## src/rtl/bldc_commutator_pwm.sv

```systemverilog
// bldc_commutator_pwm: hall-filtered six-step BLDC commutator with PWM, dead time and latched hall fault.
// Define BLDC_SEQ_CHECK_EN to also fault on accepted sector jumps other than 0/+-1.
module bldc_commutator_pwm #(
   parameter int DUTY_W      = 4,
   parameter int PRESCALE    = 1,
   parameter int HALL_FILT   = 4,
   parameter int DEAD_CYCLES = 3
) (
   input  logic              CLK,
   input  logic              RST,
   input  logic              H1,
   input  logic              H2,
   input  logic              H3,
   input  logic [DUTY_W-1:0] DUTY,
   input  logic              DIR,
   input  logic              EN,
   input  logic              BRAKE,
   output logic [2:0]        HI,
   output logic [2:0]        LO,
   output logic [2:0]        SECTOR,
   output logic              STEP,
   output logic              FAULT
);
   localparam int PW = $clog2(PRESCALE + 1);
   localparam int FW = $clog2(HALL_FILT + 1);
   localparam int DW = $clog2(DEAD_CYCLES + 1);
   localparam logic [DUTY_W-1:0] CNT_MAX = DUTY_W'((1 << DUTY_W) - 2);
   logic [2:0] s1, s2, cand, code, new_sec, plus, minus, cmd_hi, cmd_lo, hi_n, lo_n, dz;
   logic [5:0] tbl;
   logic [FW-1:0] cnt, cnt_n;
   logic [PW-1:0] pre;
   logic [DUTY_W-1:0] pwm_cnt, duty_q;
   logic [DW-1:0] dc [3];
   logic tick, wrap, pwm_on, accept, seq_bad;
   function automatic logic [2:0] decode(input logic [2:0] c);
      case (c)
         3'b001:  return 3'd0;
         3'b011:  return 3'd1;
         3'b010:  return 3'd2;
         3'b110:  return 3'd3;
         3'b100:  return 3'd4;
         3'b101:  return 3'd5;
         default: return 3'd7;
      endcase
   endfunction
   // cnt is the length of the current run of equal synchronized samples, saturating at HALL_FILT
   assign cnt_n   = (s2 != cand) ? FW'(1) : (cnt == FW'(HALL_FILT)) ? cnt : cnt + 1'b1;
   assign accept  = (cnt_n == FW'(HALL_FILT)) && (s2 != code);
   assign new_sec = decode(s2);
   assign tick    = pre == PW'(PRESCALE - 1);
   assign wrap    = pwm_cnt == CNT_MAX;
   assign pwm_on  = pwm_cnt < duty_q;
`ifdef BLDC_SEQ_CHECK_EN
   logic [2:0] last_sec;
   logic armed;
   assign seq_bad = armed && new_sec != 3'd7 && new_sec != last_sec
                    && new_sec != ((last_sec == 3'd5) ? 3'd0 : last_sec + 3'd1)
                    && new_sec != ((last_sec == 3'd0) ? 3'd5 : last_sec - 3'd1);
   always_ff @(posedge CLK) begin
      if (RST || !EN) begin
         armed    <= 1'b0;
         last_sec <= 3'd0;
      end else if (accept && new_sec != 3'd7) begin
         armed    <= 1'b1;
         last_sec <= new_sec;
      end
   end
`else
   assign seq_bad = 1'b0;
`endif
   // {positive leg, negative leg} for forward rotation
   always_comb
      case (SECTOR)
         3'd0:    tbl = 6'b001_010;
         3'd1:    tbl = 6'b001_100;
         3'd2:    tbl = 6'b010_100;
         3'd3:    tbl = 6'b010_001;
         3'd4:    tbl = 6'b100_001;
         3'd5:    tbl = 6'b100_010;
         default: tbl = 6'b000_000;
      endcase
   assign plus   = DIR ? tbl[2:0] : tbl[5:3];
   assign minus  = DIR ? tbl[5:3] : tbl[2:0];
   assign cmd_hi = (EN && !FAULT && !BRAKE && pwm_on) ? plus : 3'b000;
   assign cmd_lo = (EN && !FAULT) ? (BRAKE ? 3'b111 : minus) : 3'b000;
   // a switch may rise only after its leg has been fully off for DEAD_CYCLES, unless it is already on
   assign dz   = {dc[2] == '0, dc[1] == '0, dc[0] == '0};
   assign hi_n = cmd_hi & (HI | dz);
   assign lo_n = cmd_lo & ~hi_n & (LO | dz);
   always_ff @(posedge CLK) begin
      if (RST) begin
         s1      <= '0;
         s2      <= '0;
         cand    <= '0;
         cnt     <= '0;
         code    <= '0;
         SECTOR  <= 3'd7;
         STEP    <= 1'b0;
         FAULT   <= 1'b0;
         pre     <= '0;
         pwm_cnt <= '0;
         duty_q  <= '0;
         HI      <= '0;
         LO      <= '0;
         for (int i = 0; i < 3; i++) dc[i] <= DW'(DEAD_CYCLES);
      end else begin
         s1    <= {H3, H2, H1};
         s2    <= s1;
         cand  <= s2;
         cnt   <= cnt_n;
         STEP  <= accept && new_sec != SECTOR;
         FAULT <= EN && (FAULT || (accept && (new_sec == 3'd7 || seq_bad)));
         if (accept) begin
            code   <= s2;
            SECTOR <= new_sec;
         end
         pre <= tick ? '0 : pre + 1'b1;
         if (tick) pwm_cnt <= wrap ? '0 : pwm_cnt + 1'b1;
         if (tick && wrap) duty_q <= DUTY;
         HI <= hi_n;
         LO <= lo_n;
         for (int i = 0; i < 3; i++)
            dc[i] <= (hi_n[i] || lo_n[i]) ? DW'(DEAD_CYCLES) : (dc[i] == '0) ? '0 : dc[i] - 1'b1;
      end
   end
endmodule

```

## config.mk

```make
export PLATFORM = asap7
export DESIGN_NAME = bldc_commutator_pwm
export DESIGN_NICKNAME = d
export VERILOG_FILES = /design/src/rtl/bldc_commutator_pwm.sv
export SDC_FILE = /design/constraint.sdc
export NUM_CORES = 1
export LEC_CHECK = 0
export BUFFER_PORTS_ARGS = -buffer_cell BUFx2_ASAP7_75t_R
export CORE_MARGIN = 1
export CORE_UTILIZATION = 45
export CORNER = TC
export DETAILED_ROUTE_END_ITERATION = 12
export HOLD_SLACK_MARGIN = 6.0
export PLACE_DENSITY = 0.75
export SYNTH_ARGS = -nofsm -noshare
export SYNTH_HDL_FRONTEND = slang
export SYNTH_SLANG_ARGS = --single-unit
```

## constraint.sdc

```tcl
# times in ps, capacitances in fF
create_clock -name CLK -period 337 [get_ports CLK]
set_input_delay 67.4 -clock CLK [delete_from_list [all_inputs] [get_ports CLK]]
set_output_delay 67.4 -clock CLK [all_outputs]
set_load 3 [all_outputs]
```

==> flow_summary_export.csv <==
group,metric,value,unit
status,status,"finished, final reports clean",
cts,clkTransAtPathRegs,35,ps
drt,num_vias,1952,
setup_path,endpoint_kind,"output pin",
grt,first_global_vias,1785,
timing,setup_ws,36.2,ps
synthesis,syn_inst,234,
cts,numCtsBuffers,5,
cts,cts_htree_levels,2,
floorplan,die_h,10.2,µm
min_path,min_path_type,"in -> reg",
timing,period_share,89.3,%
synthesis,syn-mean-instance-area,0.128,µm²
placement,portBuffers,22,
setup_path,path_class,"reg -> out",
cts,postCtsSetupBuffers,0,
setup_path,cp_num_buf_inv,2,
timing,worst_pin_slew,103,ps
power_and_ir_drop,ir_worst_vdd,0.00158,V
cts,clock-sinks,41,
drt,wl_per_cell,1.47,µm
final_layout,post-route-util,52.3,%
final_layout,n_antenna_cell,0,
drt,drc,0,
cts,holdBufCountCts,0,
synthesis,seq_area_frac_synth,39.8,%
final_layout,syn2layout_area_growth,10.3,%
drt,drtPass1Iterations,3,
cts,cts-root-buf,"BUFx2",
final_layout,layout_common_cells,"41 x DFFHQNx1, 28 x INVx1, 27 x BUFx2",
timing,rsz0062_at_grt,"false",
grt,gr-usage-all-layers,5.75,%
floorplan,core,63.4,µm²
cts,cts.repair.resized,0,
setup_path,cp_data_arrival_time,233,ps
placement,hpwl,338,µm
drt,via_per_inst,6.26,
timing,fin_crit,301,ps
timing,slew_viol_final,0,
synthesis,yosys_warnings,2,
floorplan,rows,29,
timing,hold-worst-slack,26.6,ps
drt,drt_iter0_drc,15,
synthesis,ys_ff_latch,41,
placement,pre_cts_ws,54.8,ps
setup_path,critPathRequiredTime,270,ps
run,maxCapViolCount,0,
final_layout,fin_area,33.1,µm²
floorplan,die-area,103,µm²
final_layout,drive_gt1_share,31.9,%
floorplan,initial_core_util,47.4,%
final_layout,nNetsFinal,266,
cts,clock_path_buffers,2,
setup_path,crit_chain,"INVx1, BUFx2",
final_layout,nFillCells,324,
timing,hold_violations,0,
timing,fin_setup_tns,0,ps
cts,cts_tree,"done",
grt,grt_pass1_wl,759,µm
drt,ant_nets,0,
grt,globalRouteOverflowTotal,0,
timing,max_freq,3320,MHz
setup_path,critPathTopFamily,"flip-flops",
placement,gp_congestion,0.547,
cts,clkLatencyLatePin,54,ps
drt,routed_wirelength,458,µm
timing,final-setup-viol-count,0,
setup_path,critPathSlowestCell,"DFFHQNx1",
floorplan,top_level_ports,23,
final_layout,final_common_cell,"DFFHQNx1",
grt,grt_start_max_net_pins,22,
setup_path,critPathMaxFanout,13,
synthesis,syn-cell-area,30.0,µm²
synthesis,synth_nets,246,
timing,final.setup_skew,6.06,ps
setup_path,startpoint_type,"flip-flop",
placement,dpl_cell_area,32.5,µm²
power_and_ir_drop,p_leak,29.4,nW
synthesis,ys_types,32,
setup_path,max_stage_delay,99,ps
power_and_ir_drop,power_density,7890,mW/mm²
timing,slew_headroom,67.8,%
floorplan,die_w,10.2,µm
==> layer usage <==
layer / GRT usage [%] / wire length, µm / vias up
M1: - / - / 819
M2: 13.0 / 190 / 1049
M3: 10.7 / 212 / 72
M4: 2.70 / 43 / 12
M5: 1.76 / 11 / 0
M6: 0 / 0 / 0
M7: 0 / 0 / -
==> cells in the mapped netlist <==
cell type  number  area, µm²
BUFx6f          3      0.437
XOR2x2          6      0.962
XNOR2x1         1      0.175
XNOR2x2         4      0.642
INVx2           1     0.0583
AO221x1         1      0.146
AO31x2          1      0.233
AND3x2          1      0.102
OAI21x1         1      0.117
DFFHQNx1       41       12.0
AND2x2         14       1.22
XOR2x1          1      0.175
OA31x2          1      0.219
NOR2x1         15       1.31
AND4x1          4      0.408
OA211x2        14       1.63
INVx1          28       1.22
NAND2x1        16       1.40
AND3x1         16       1.40
OR2x2           3      0.262
OR3x1           9      0.787
OAI22x1         2      0.292
BUFx2           9      0.656
OR4x1           8      0.816
AOI221x1        1      0.204
AO21x1         22       1.92
OR5x1           1      0.117
BUFx3           1     0.0875
TIELOx1         1     0.0437
OA21x2          3      0.306
NOR3x1          3      0.481
AOI21x1         2      0.233
==> cells by family (layout without fill, tap and decap cells) <==
group,count (synthesis),in the layout,share of synthesized area (%)
AND/OR/NAND/NOR,90,90,27.7
AO/OA/AOI/OAI,48,48,17.7
buffers and inverters,42,62,8.20
flip-flops,41,41,39.8
XOR/XNOR,12,12,6.50
other,1,1,0.146
==> state kept, by name, indices dropped and copies added (netlist names) <==
name / cells
SECTOR: 3
pwm_cnt: 4
HI: 3
FAULT: 1
duty_q: 4
cnt: 3
STEP: 1
LO: 3
s1: 3
code: 3
pre: 1
cand: 3
dc: 6
s2: 3
==> final cells by class <==
cell class                 instances  area [µm²]  area share, %
clock buffer                       6       0.569           1.72
clock inverter                     1      0.0729          0.220
inverter                          29        1.28           3.87
multi-input combinational        150        15.6           47.0
sequential                        41        12.0           36.1
tap                               58        1.69           5.10
tie                                1      0.0437          0.132
timing repair buffer              26        1.95           5.90
==> report_power, final <==
group	internal (W)	total [W]	switching (W)
logic	0.0000172	0.0000325	0.0000153
registers	0.000149	0.000155	0.00000620
clock network	0.0000288	0.0000740	0.0000451
==> worst paths after layout <==
check | from | end | slack (ps) | depth (start not counted)
max | SECTOR[1] | SECTOR[1] | 36 | 2
min | H3 | s1[2] | 27 | 2
min reg2reg | s1[1] | s2[1] | 49 | 1
max reg2reg | s2[0] | SECTOR[1] | 47 | 5
==> metrics by stage <==
stage                     total power (W)  std cells
final                            0.000262        312
after global routing             0.000269        312
after CTS                        0.000263        312
after detailed placement         0.000194        305
after global placement           0.000193        305
after floorplan                  0.000189        234
No activity file was read; power rests on OpenSTA's default activity.
